$ cat src/rtl/led_ctrl_pkg.sv
// Shared types and constants for the LED controller: FSM state encoding,
// writedata field positions and the default register address.
// No logic; imported by led_ctrl.
package led_ctrl_pkg;

  // Encoding is visible to software through the readback register.
  typedef enum logic [1:0] {
    AUTO  = 2'd0,
    HOLD  = 2'd1,
    FORCE = 2'd2
  } led_state_e;

  // writedata field layout of the LED register
  localparam int PAT_LSB     = 0;
  localparam int PAT_W       = 4;
  localparam int STICKY_BIT  = 4;
  localparam int RELEASE_BIT = 5;
  localparam int BLINK_BIT   = 6;

  localparam logic [31:0] LED_ADDR_DEFAULT = 32'hFFFF_FF00;

endpackage

$ cat src/rtl/led_timer.sv
// Loadable down-counter with a zero flag; load has priority over enable.
// Latency: count updates on the edge after load/en; zero is combinational from the count.
// No backpressure; the counter saturates at zero.
module led_timer #(
  parameter int W = 8
) (
  input  logic         clk,
  input  logic         reset,
  input  logic         load,
  input  logic         en,
  input  logic [W-1:0] load_val,
  output logic         zero
);

  logic [W-1:0] cnt_d, cnt_q;

  // Next count: reload, decrement, or hold (never wraps below zero).
  always_comb begin
    cnt_d = cnt_q;
    if (load) begin
      cnt_d = load_val;
    end else if (en && (cnt_q != '0)) begin
      cnt_d = cnt_q - 1'b1;
    end
  end

  // Count register, cleared by synchronous reset.
  always_ff @(posedge clk) begin
    if (reset) begin
      cnt_q <= '0;
    end else begin
      cnt_q <= cnt_d;
    end
  end

  assign zero = (cnt_q == '0);

endmodule

$ cat src/rtl/led_ctrl.sv
// Board LED owner: automatic activity display vs CPU-written pattern (timed hold / sticky force).
// Latency: led is registered and reflects a bus write or state change on the next clk edge.
// No backpressure; writes are always accepted. Optional blink feature under macro LED_BLINK_EN.
module led_ctrl
  import led_ctrl_pkg::*;
#(
  parameter logic [31:0] LED_ADDR     = LED_ADDR_DEFAULT,
  parameter int          HOLD_CYCLES  = 50_000_000,
  parameter int          BLINK_CYCLES = 12_500_000,
  parameter int          CNT_W        = 6
) (
  input  logic             clk,
  input  logic             reset,
  input  logic             memwrite,
  input  logic [31:0]      dataadr,
  input  logic [31:0]      writedata,
  input  logic [CNT_W-1:0] auto_cnt,
  output logic [3:0]       led,
  output logic [31:0]      led_rdata,
  output logic             led_sel
);

  localparam int HOLD_W = $clog2(HOLD_CYCLES);
  localparam logic [HOLD_W-1:0] HOLD_LOAD = HOLD_W'(HOLD_CYCLES - 1);

  led_state_e       state_d, state_q;
  logic [PAT_W-1:0] pattern_d, pattern_q;
  logic             sticky_d, sticky_q;
  logic [3:0]       led_d, led_q;
  logic             wr, wr_rel, wr_acc;
  logic             hold_load, hold_en, hold_zero;
  logic             blink_mask, blink_bit;

  assign led_sel = (dataadr == LED_ADDR);
  assign wr      = memwrite && led_sel;
  // A release write wins over every other field and never touches the pattern.
  assign wr_rel  = wr && writedata[RELEASE_BIT];
  assign wr_acc  = wr && !writedata[RELEASE_BIT];

  // Next-state: a write always beats hold expiry, so there is no AUTO glitch on timer==0.
  always_comb begin
    state_d   = state_q;
    pattern_d = pattern_q;
    sticky_d  = sticky_q;
    hold_load = 1'b0;
    if (wr_rel) begin
      state_d = AUTO;
    end else if (wr_acc) begin
      pattern_d = writedata[PAT_LSB +: PAT_W];
      sticky_d  = writedata[STICKY_BIT];
      state_d   = writedata[STICKY_BIT] ? FORCE : HOLD;
      hold_load = !writedata[STICKY_BIT];
    end else begin
      case (state_q)
        AUTO:    state_d = AUTO;
        HOLD:    state_d = hold_zero ? AUTO : HOLD;
        FORCE:   state_d = FORCE;
        default: state_d = AUTO;
      endcase
    end
  end

  assign hold_en = (state_q == HOLD) && !hold_zero;

  led_timer #(.W(HOLD_W)) u_hold_timer (
    .clk      (clk),
    .reset    (reset),
    .load     (hold_load),
    .en       (hold_en),
    .load_val (HOLD_LOAD),
    .zero     (hold_zero)
  );

`ifdef LED_BLINK_EN
  localparam int BLINK_W = (BLINK_CYCLES > 1) ? $clog2(BLINK_CYCLES) : 1;
  localparam logic [BLINK_W-1:0] BLINK_LOAD = BLINK_W'(BLINK_CYCLES - 1);

  logic blink_d, blink_q, phase_d, phase_q;
  logic blink_load, blink_en, blink_zero;
  logic unused_wd;

  // Blink phase: restart "on" at every accepted write, flip each BLINK_CYCLES while shown.
  always_comb begin
    blink_d    = blink_q;
    phase_d    = phase_q;
    blink_load = 1'b0;
    blink_en   = 1'b0;
    if (wr_acc) begin
      blink_d    = writedata[BLINK_BIT];
      phase_d    = 1'b1;
      blink_load = 1'b1;
    end else if ((state_q != AUTO) && blink_q) begin
      if (blink_zero) begin
        phase_d    = !phase_q;
        blink_load = 1'b1;
      end else begin
        blink_en = 1'b1;
      end
    end
  end

  // Blink enable and phase registers.
  always_ff @(posedge clk) begin
    if (reset) begin
      blink_q <= 1'b0;
      phase_q <= 1'b0;
    end else begin
      blink_q <= blink_d;
      phase_q <= phase_d;
    end
  end

  led_timer #(.W(BLINK_W)) u_blink_timer (
    .clk      (clk),
    .reset    (reset),
    .load     (blink_load),
    .en       (blink_en),
    .load_val (BLINK_LOAD),
    .zero     (blink_zero)
  );

  assign blink_mask = blink_d && !phase_d;
  assign blink_bit  = blink_q;
  assign unused_wd  = ^writedata[31:7];
`else
  logic unused_wd;
  assign blink_mask = 1'b0;
  assign blink_bit  = 1'b0;
  assign unused_wd  = ^writedata[31:6];
`endif

  // LED drive is computed from the next state so it tracks events with one edge of latency.
  always_comb begin
    led_d = led_q;
    if (state_d == AUTO) begin
      led_d = 4'(auto_cnt >> 2);
    end else if (blink_mask) begin
      led_d = 4'h0;
    end else begin
      led_d = pattern_d;
    end
  end

  // Controller registers, cleared by synchronous reset.
  always_ff @(posedge clk) begin
    if (reset) begin
      state_q   <= AUTO;
      pattern_q <= '0;
      sticky_q  <= 1'b0;
      led_q     <= 4'h0;
    end else begin
      state_q   <= state_d;
      pattern_q <= pattern_d;
      sticky_q  <= sticky_d;
      led_q     <= led_d;
    end
  end

  assign led       = led_q;
  assign led_rdata = {24'b0, state_q, blink_bit, sticky_q, led_q};

endmodule

$ cat config.mk
export PLATFORM = asap7
export DESIGN_NAME = led_ctrl
export DESIGN_NICKNAME = d
export VERILOG_FILES = /design/src/rtl/led_ctrl_pkg.sv /design/src/rtl/led_timer.sv /design/src/rtl/led_ctrl.sv
export SDC_FILE = /design/constraint.sdc
export NUM_CORES = 1
export LEC_CHECK = 0
export BUFFER_PORTS_ARGS = -buffer_cell BUFx4_ASAP7_75t_R
export CORE_AREA = 1.5 1.5 13 7.5
export CORNER = TC
export DETAILED_ROUTE_END_ITERATION = 16
export DIE_AREA = 0 0 14.5 9
export PLACE_DENSITY = 0.86
export SKIP_LAST_GASP = 1
export SYNTH_ARGS = -nofsm -noshare
export SYNTH_HDL_FRONTEND = slang
export SYNTH_SLANG_ARGS = --single-unit
export TNS_END_PERCENT = 20
$ cat constraint.sdc
# times in ps, capacitances in fF
create_clock -name clk -period 590 [get_ports clk]
set_input_delay 88.5 -clock clk [delete_from_list [all_inputs] [get_ports clk]]
set_output_delay 88.5 -clock clk [all_outputs]
set_load 2 [all_outputs]
# ---- Word level (Yosys, flattened, before mapping)
# Cells that the tools add are included.
dict set report word_totals {
  register_bits 37
  in_bits 73
  word_cells 37
}
dict set report classes {
  add_sub_neg 1
  eq_ne 3
  muxes 12
  bitwise 1
  reduce_logical 14
}
# operator count
set ops {}
lappend ops {{26-bit two-way mux} 2}
lappend ops {{32-bit equality test, second input constant} 1}
lappend ops {{26-bit zero test} 1}
lappend ops {{26-bit nonzero test} 1}
lappend ops {{26-bit by 1-bit subtractor with 26-bit output, second input constant} 1}
lappend ops {{4-bit two-way mux} 3}
lappend ops {{2-bit two-way mux} 3}
lappend ops {{1-bit logical AND} 5}
lappend ops {{2-bit one-hot mux with 2 select lines} 1}
lappend ops {{1-bit zero test} 3}
lappend ops {{1-bit two-way mux} 3}
lappend ops {{2-bit by 1-bit equality test with 1-bit output, second input constant} 1}
lappend ops {{2-bit equality test, second input constant} 1}
lappend ops {{2-bit zero test} 1}
lappend ops {{2-bit AND reduction} 1}
lappend ops {{2-bit nonzero test} 1}
lappend ops {{2-bit OR reduction} 1}
lappend ops {{1-bit NOT} 1}

# ---- Depth between registers and ports, before layout
# Gate-level depths: netlist (run 1).
dict set report logic_depth {
  depth_word 7
  mapped_depth 9
  depth_no_buf 6
}

# ---- Hierarchy
# From an unflattened synthesis (run 1), not the netlist that was laid out.
dict set report hier_totals {
  hier_cells 345
  area_unflattened_um2 40.547
}
# module n_inst cells_each area_each_um2
set by_module_without_submodules {}
lappend by_module_without_submodules {led_timer 1 231 28.271}
lappend by_module_without_submodules {led_ctrl 1 114 12.276}

# ---- Worst setup path before layout (run 1)
# No wires, ideal clock.
dict set report synth_path {
  path_kind {in2reg}
  startpoint {in dataadr[6]}
  endpoint {reg u_hold_timer.cnt_q[19]}
  setup_ps 6.3
  t_arrival_ps 349.1
  t_required_ps 583.7
  slack_ps 234.6
  stages 7
  path_buffers 1
  cell_sequence {OR4x1 -> OR5x1 -> OR5x1 -> BUFx6f -> OR3x2 -> OA21x2 -> AO32x1}
}
dict set report synth_via {
  elab_chain_len 6
  elab_cells_between_ends 8
  classes_between {1 x eq/ne; 3 x mux; 4 x reduce/logical}
}
# element line
set synth_rtl {}
lappend synth_rtl {{start, declared} led_ctrl.sv:15} ;# input logic [31:0] dataadr,
lappend synth_rtl {{32-bit equality test *} led_ctrl.sv:34} ;# assign led_sel = (dataadr == LED_ADDR);
lappend synth_rtl {{1-bit logical AND *} led_ctrl.sv:35} ;# assign wr = memwrite && led_sel;
lappend synth_rtl {{1-bit logical AND} led_ctrl.sv:38} ;# assign wr_acc = wr && !writedata[RELEASE_BIT];
lappend synth_rtl {{1-bit two-way mux} led_ctrl.sv:48} ;# end else if (wr_acc) begin
lappend synth_rtl {{1-bit two-way mux *} led_ctrl.sv:46} ;# if (wr_rel) begin
lappend synth_rtl {{26-bit two-way mux or 2-bit nonzero test (tied branches)} n/a}
lappend synth_rtl {{end signal, assigned} led_timer.sv:32} ;# cnt_q <= cnt_d;
lappend synth_rtl {{end, declared} led_timer.sv:15} ;# logic [W-1:0] cnt_d, cnt_q;
# Every way passes the cells marked *; elsewhere a longest branch is shown, timed or not.
# A chain may end at the register's enable or synchronous reset.

# ---- Final worst setup path (run 1)
dict set report layout_path {
  startpoint {reg u_hold_timer.cnt_q[4]}
  endpoint {reg u_hold_timer.cnt_q[13]}
}
dict set report layout_via {
  elab_chain_len 5
  elab_cells_between_ends 9
  classes_between {1 x add/sub; 2 x mux; 6 x reduce/logical}
}
# element
set layout_rtl {}
lappend layout_rtl {{parallel branches: the longest is 5 deep, another holds 26-bit by 1-bit subtractor with 26-bit output}}
# Parallel ways; which one is timed is not known. The select of a mux whose other input is x is not followed.

==> impl_metrics.ini, run 1 <==
[detailed_routing]
wl_m3_um = 319
routedWlPerCell_um = 1.99
vias = 2674
drt_iter0_markers = 66
dr_wl_m4_um = 129
drtPass1Iterations = 3
ant_nets = 0
wl_m2_um = 274
drc = 0
drt_wl_total_um = 744
vias_per_cell = 7.17

[layout]
layout-drive-gt1-share_pct = 37.8
area_growth_pct = 16.7
final_common_cell = BUFx4
final_cell_mix = BUFx4, DFFHQNx1, INVx1
final_util_pct = 62.2
n_antenna_cell = 0
fin_cells = 373
nets = 403
nFillCells = 299
fin_area_sq_um = 40.4

[yosys]
synth_area_leaders = DFFHQNx1, BUFx2, AND4x1
ys_types = 33
netlist_area_sq_um = 34.6
avgSynthCellArea_sq_um = 0.121
synth-seq-area-share_pct = 31.2
synth_top_area_cell = DFFHQNx1
yosysWarnings = 1
synth-seq-cells = 37
yosysTopAreaCellShare_pct = 31.2
syn-instance-count = 287

[critical_path]
path_class = flip-flop to flip-flop
crit_chain = AND4x1 > AND5x2 > NAND3x1 > NAND2x1 > OR5x1 > OA211x2
cp-start-kind = flip-flop
critPathCaptureType = flip-flop
slowest_delay_ps = 83
cp_slowest_cell = NAND2x1
crit_fanout = 20
cp.arrival_ps = 464
crit_required_ps = 644

[clock_network]
cts_sinks = 37
cts_setup_buffers = 0
cts_resized = 0
cts_root_buf = BUFx4
cts_buffer_depth = 2
clk_latency_ps = 56
postCtsHoldBufs = 0
h-tree-depth = 2
cts_buffers = 5
tritoncts = built
clk_pin_slew_ps = 24

[timing]
max_freq_mhz = 2430
period_share_pct = 69.6
setup-violations-final = 0
fin_setup_tns_ps = 0
skew_ps = 3.90
hold_ws_ps = 67.7
maxSlewHeadroom_pct = 39.6
finalHoldViolCount = 0
period_needed_ps = 411
fin_ws_ps = 179
rsz0062_at_grt = no
final-max-slew-violation-count = 0
tightest_slew_ps = 193

[pwr]
p_leak_nw = 41.9
power-per-cell-area_nw_per_um2 = 3790
power_mw = 0.153
irDropWorstVdd_uv = 1620

[global_routing]
grt_pass1_wl_um = 1200
grt_max_degree = 32
grt_use_total_pct = 6.99
grt_overflow = 0
grt_pass1_vias = 2578

[placement]
place_ws_ps = 171
place_area_sq_um = 39.3
dp_hpwl_um = 592
io_buffers = 56
dpl.cell_count = 365
gp_congestion = 0.587

[status]
status = finished clean

[floorplan]
die_h_um = 9
die_w_um = 14.5
coreArea_sq_um = 64.9
ios = 110
initial_utilization_pct = 53.3
die_area_sq_um = 131
rows = 21

[flow_run]
drv_cap = 0

[min_path]
min_path_type = flip-flop to flip-flop
[layer usage]
layer	share of wire (%)	vias to the layer above	track usage, %
M3	43	200	13.0
M6	0	0	0
M2	37	1379	14.4
M1	-	1068	-
M5	2.8	0	1.69
M7	0	-	0
M4	17	27	5.27
[power breakdown]
| group | internal [mW] | switching [mW] | leakage [nW] |
|---|---|---|---|
| clock | 0.0359 | 0.0263 | 1.53 |
| combinational | 0.00930 | 0.00757 | 32.2 |
| sequential | 0.0740 | 0.000109 | 8.12 |
[path summary, 6_finish.rpt]
path,cells after the start,startpoint,slack (ps),endpoint
setup reg to reg,6,u_hold_timer.cnt_q[4],179,u_hold_timer.cnt_q[13]
hold reg to reg,2,sticky_q,68,sticky_q
setup / recovery,6,u_hold_timer.cnt_q[4],179,u_hold_timer.cnt_q[13]
hold / removal,2,sticky_q,68,sticky_q
[worst max-delay path, delay by kind of cell, from the launching register on]
kind             cells  cell delay (ps)
AO/OA/AOI/OAI        1               37
flip-flops           1               80
AND/OR/NAND/NOR      5              285
[cell families (layout without fill, tap and decap cells)]
group                  count (synthesis)  after routing  share of synthesized area, %
AND/OR/NAND/NOR                      108            108                          30.8
XOR/XNOR                               7              7                          3.24
buffers and inverters                 70             90                          12.9
flip-flops                            37             37                          31.2
AO/OA/AOI/OAI                         64             64                          21.7
other                                  1             25                         0.126
[state kept, by name, summed over array words and instances, names as in the netlist]
register / count
pattern_q: 4
sticky_q: 1
led: 4
state_q: 2
u_hold_timer.cnt_q: 26
[layout make-up]
| cell class | count | area (sq um) | area share (%) |
|---|---|---|---|
| well taps | 42 | 1.22 | 3.03 |
| multi-input cells | 179 | 19.3 | 47.8 |
| flip-flops and latches | 37 | 10.8 | 26.7 |
| repair buffers | 56 | 5.72 | 14.1 |
| clock buffers | 7 | 1.06 | 2.63 |
| clock inverters | 1 | 0.0729 | 0.180 |
| tie cells | 25 | 1.09 | 2.71 |
| inverters | 26 | 1.14 | 2.81 |
[synth_stat cells (all sizes together)]
cell type,instances
AND2,15
AND3,22
AND4,23
AND5,12
AO21,12
AO22,1
AO221,4
AO32,2
AOI21,5
AOI211,3
AOI22,3
BUF,44
DFFHQN,37
INV,26
NAND2,8
NAND3,2
NOR2,13
NOR3,1
OA21,23
OA211,7
OA31,3
OAI22,1
OR2,3
OR3,4
OR4,2
OR5,3
TIELO,1
XNOR2,7
Power figures use the tool's default switching activity.
==> inputs of run 2 (changes only) <==
Settings changed: ABC_AREA from default to 1, CORE_AREA 1.5 1.5 13 7.5 to 1.5 1.5 14.9 8.5, DIE_AREA 0 0 14.5 9 to 0 0 16.4 10, PLACE_DENSITY 0.86 to 0.8.
Clock period 590 ps to 430 ps, I/O delays scaled along.
==> impl_metrics.ini, run 2 <==
[floorplan]
rows = 25
initial_utilization_pct = 51.4
coreArea_sq_um = 90.0
ios = 110
die_h_um = 10
die_area_sq_um = 164
die_w_um = 16.4

[layout]
regMostFlops = u_hold_timer.cnt_q
final_common_cell = NAND2x1
area_growth_pct = 13.7
seqCellArea_sq_um = 10.8
multiInputGateArea_sq_um = 30.3
layout-drive-gt1-share_pct = 22.0
n_antenna_cell = 0
nFillCells = 515
final_cell_mix = NAND2x1, NOR2x1, BUFx4
largest_reg_flops = 26
nets = 554

[yosys]
synth-seq-cells = 37
synth_top_area_cell = DFFHQNx1
postSynth.asyncResetShare_pct = 0
avgSynthCellArea_sq_um = 0.108
synth_area_leaders = DFFHQNx1, NAND2x1, NOR2x1
yosysWarnings = 1
yosys-top-cells-count = NAND2x1, NOR2x1, INVx1
syn-instance-count = 430
netlist_area_sq_um = 46.3
yosysTopAreaCellShare_pct = 23.3
synth-seq-area-share_pct = 23.3
yosys.cell_count.top_type = NAND2x1
ys_types = 25
synth-main-ff-cell = DFFHQNx1

[critical_path]
worst-path-buf-inv = 1
cp.arrival_ps = 390
cp_slowest_cell = DFFHQNx1
critPathMostFrequentCell = OAI21x1
crit_chain = NAND2x2 > NOR2x2 > NAND2x2 > NOR2x2 > AOI21x1 > BUFx3 > OAI21x1 > OAI21x1 > OAI21x1 > NOR2x1
critPathCaptureType = flip-flop
slowest_delay_ps = 69
path_class = flip-flop to flip-flop
crit_fanout = 12
cp-start-kind = flip-flop
crit_required_ps = 474
worst_path_dominant_cell_family = simple AND/OR/NAND/NOR gates

[timing]
fin_setup_tns_ps = 0
maxSlewHeadroom_pct = 58.1
period_share_pct = 80.3
finalHoldViolCount = 0
skew_ps = 3.90
hold_ws_ps = 35.1
rsz0062_at_grt = no
setup-violations-final = 0
final-max-slew-violation-count = 0
max_freq_mhz = 2890
tightest_slew_ps = 134
period_needed_ps = 345

[pwr]
irDropWorstVdd_uv = 1650
power-per-cell-area_nw_per_um2 = 3950
p_leak_nw = 48.8

[detailed_routing]
vias = 3426
drt_iter0_markers = 35
drc = 0
drt_wl_total_um = 980
drtPass1Iterations = 3
ant_nets = 0
routedWlPerCell_um = 1.84
vias_per_cell = 6.44

[clock_network]
cts_buffer_depth = 2
postCtsHoldBufs = 0
clk_pin_slew_ps = 25
cts_root_buf = BUFx4
cts_buffers = 5
h-tree-depth = 2
cts_resized = 0
tritoncts = built
clk_latency_ps = 57
cts_setup_buffers = 0
cts_sinks = 37

[global_routing]
grt_pass1_vias = 3251
grt_max_degree = 21
grt_overflow = 0
grt_pass1_wl_um = 1550
grt_use_total_pct = 7.43

[flow_run]
drv_cap = 0

[status]
status = finished clean

[min_path]
min_path_type = input port to flip-flop

[placement]
dp_hpwl_um = 827
io_buffers = 56
gp_congestion = 0.583
## run 2: cell count changes after synthesis, sizes merged, moves of 13 or more
cell,before,now
AND3,22,6
AND4,23,5
AOI21,5,42
OAI21,0,13
OA21,23,4
NOR2,13,80
NAND2,8,98
INV,26,50
## run 2: kinds of logic after synthesis
| logic type | share of synthesized area [%] |
|---|---|
| AND/OR/NAND/NOR | 46.8 |
| buffers and inverters | 11.1 |
| AO/OA/AOI/OAI | 16.6 |
| flip-flops | 23.3 |
| XOR/XNOR | 2.08 |
| other | 0.0945 |
## run 2: per-stage QoR
step	instances	instance area [sq um]	worst slack [ps]	power, mW	util [%]
after detailed placement	524	51.8	77.2	0.142	57.5
after global placement	524	51.8	80.0	0.142	57.5
final	532	52.6	84.6	0.208	58.5
after global routing	532	52.6	69.9	0.214	58.5
after floorplan	454	47.3	109	0.128	-
after CTS	532	52.6	84.3	0.208	58.5
## run 2: area by class of cell
class | instances | share of cell area [%]
clock buffers | 6 | 1.36
multi-input cells | 304 | 57.6
repair buffers | 58 | 11.2
well taps | 50 | 2.77
flip-flops and latches | 37 | 20.5
tie cells | 25 | 2.08
clock inverters | 2 | 0.277
inverters | 50 | 4.18
## run 2: final timing paths
path	from	endpoint	slack [ps]	depth (start not counted)
worst max-delay path	u_hold_timer.cnt_q[0]	led[0]	85	10
worst max register to register	u_hold_timer.cnt_q[0]	led[0]	85	10
worst min-delay path	auto_cnt[3]	led[1]	35	3
worst min register to register	sticky_q	sticky_q	55	1
## run 2: routing by layer
metal	vias to the layer above	routed length (um)	GRT usage [%]
M7	-	0	0
M6	0	0	0
M5	0	52	2.04
M4	56	137	3.70
M3	218	386	12.3
M2	1769	402	18.3
M1	1383	-	-
## run 2: report_power, final
group          internal (mW)  leakage [nW]  total [mW]  switching, mW
Combinational         0.0150          39.6      0.0367         0.0217
Clock                 0.0327          1.06      0.0698         0.0371
Sequential             0.101          8.12       0.102       0.000149
Total                  0.149          48.8       0.208         0.0590
## run 2: worst reg2reg max path, delay by kind of cell (launching register included)
family | cells | stage delay, ps
compound gates | 4 | 101
buf+inv | 1 | 48
flops | 1 | 69
simple gates | 5 | 116
==> inputs of run 3 (changes only) <==
Clock period 430 ps to 340 ps, I/O delays scaled along.
==> impl_metrics.ini, run 3 (synthesized netlist as in run 2, its figures left out) <==
[timing]
fin_setup_tns_ps = 0
hold_ws_ps = 22.4
period_needed_ps = 323
rsz0062_at_grt = no
setup-violations-final = 0
finalHoldViolCount = 0
tightest_slew_ps = 111
skew_ps = 3.94
max_freq_mhz = 3090
final-max-slew-violation-count = 0
maxSlewHeadroom_pct = 65.4
period_share_pct = 95.1

[layout]
layout-drive-gt1-share_pct = 23.1
largest_reg_flops = 26
nets = 561
regMostFlops = u_hold_timer.cnt_q
final_cell_mix = NAND2x1, NOR2x1, BUFx4
n_antenna_cell = 0
final_common_cell = NAND2x1
area_growth_pct = 15.5

[critical_path]
worst_path_dominant_cell_family = simple AND/OR/NAND/NOR gates
cp.arrival_ps = 366
cp-start-kind = flip-flop
reg2regPathDepth = 10
r2r-start = u_hold_timer.cnt_q[0]
critPathCaptureType = flip-flop
cp_slowest_cell = DFFHQNx1
r2r_setup_slack_ps = 17
path_class = flip-flop to flip-flop
crit_chain = NAND2x2 > NOR2x2 > NAND2x2 > NOR2x2 > AOI21x1 > BUFx3 > NAND2x1 > OAI21x1 > NOR2x1 > AOI21x1
worst-path-buf-inv = 1
slowest_delay_ps = 69
crit_fanout = 10
r2r_end = u_hold_timer.cnt_q[23]
crit_required_ps = 383

[detailed_routing]
drc = 0
vias = 3540
drt_iter0_markers = 39
vias_per_cell = 6.57
routedWlPerCell_um = 1.84
drt_wl_total_um = 993
drtPass1Iterations = 2
ant_nets = 0

[clock_network]
tritoncts = built
cts_setup_buffers = 0
h-tree-depth = 2
clk_latency_ps = 57
postCtsHoldBufs = 0
cts_buffer_depth = 2
cts_buffers = 5
cts_sinks = 37
cts_resized = 0
clk_pin_slew_ps = 24
cts_root_buf = BUFx4

[pwr]
irDropWorstVdd_uv = 1880
seq_power_share_pct = 46.9
p_leak_nw = 50.6
power_frac_comb_pct = 17.0
switchingPower_mw = 0.0725
p_int_mw = 0.202
sw_frac_of_total_pct = 26.5
clkPwrFrac_pct = 36.1
power-per-cell-area_nw_per_um2 = 5130

[global_routing]
grt_max_degree = 21
grt_use_total_pct = 7.40
grt_pass1_vias = 3185
grt_pass1_wl_um = 1540
grt_overflow = 0

[floorplan]
die_w_um = 16.4
rows = 25
ios = 110
die_h_um = 10
die_area_sq_um = 164
coreArea_sq_um = 90.0
initial_utilization_pct = 51.4

[placement]
gp_congestion = 0.578
io_buffers = 56
dp_hpwl_um = 840

[min_path]
hold_path_depth = 3
whs_endpoint = led[2]
hold_path_startpoint = auto_cnt[4]
min_path_type = input port to flip-flop

[flow_run]
drv_cap = 0

[status]
status = finished clean
run 3: changes by cell type in the layout (fill, tap and decap cells not counted), sizes merged:
cell	previous run	this run
INV	52	50
BUF	64	73
run 3: power groups by stage:
stage / logic (mW) / clock network (mW) / registers (mW)
after floorplan: 0.0282 / 0 / 0.134
after global placement: 0.0457 / 0 / 0.134
after detailed placement: 0.0462 / 0 / 0.134
after CTS: 0.0463 / 0.0993 / 0.129
after global routing: 0.0488 / 0.103 / 0.129
final: 0.0466 / 0.0989 / 0.129
run 3: stage by stage:
step / area (sq um) / cells / power [mW] / util (%) / setup WS [ps]
floorplan: 47.3 / 454 / 0.162 / - / 18.6
global placement: 52.4 / 531 / 0.180 / 58.3 / 12.1
detailed placement: 52.4 / 531 / 0.180 / 58.3 / 9.39
CTS: 53.4 / 539 / 0.274 / 59.4 / 10.3
global route: 53.5 / 539 / 0.281 / 59.4 / 4.98
finish: 53.5 / 539 / 0.274 / 59.4 / 16.8
run 3: worst max path at each step:
stage	from	end	slack, ps	depth (start not counted)
detailed placement	u_hold_timer.cnt_q[17]	led[0]	9	9
global route	u_hold_timer.cnt_q[17]	led[0]	5	9
finish	u_hold_timer.cnt_q[0]	u_hold_timer.cnt_q[23]	17	10
global placement	u_hold_timer.cnt_q[17]	led[0]	12	9
floorplan	u_hold_timer.cnt_q[0]	u_hold_timer.cnt_q[12]	19	9
CTS	u_hold_timer.cnt_q[17]	led[0]	10	9
run 3: metal layers:
metal	wire length, um	track usage, %
M7	0	0
M6	0	0
M5	56	2.15
M4	136	3.65
M3	383	11.8
M2	416	18.6
run 3: final cells by class:
| cell class | instances | area (sq um) |
|---|---|---|
| fillers | 495 | 36.6 |
| multi-input cells | 304 | 30.3 |
| flip-flops and latches | 37 | 10.8 |
| repair buffers | 65 | 6.56 |
| inverters | 50 | 2.22 |
| well taps | 50 | 1.46 |
| tie cells | 25 | 1.09 |
| clock buffers | 8 | 0.991 |
run 3: worst reg2reg max path: cells and delay by family, from the launching register on:
kind                   cells  stage delay [ps]
buffers and inverters      1               45
AOI/OAI and AO/OA          3               63
DFF                        1               69
and+or+nand+nor            6              133
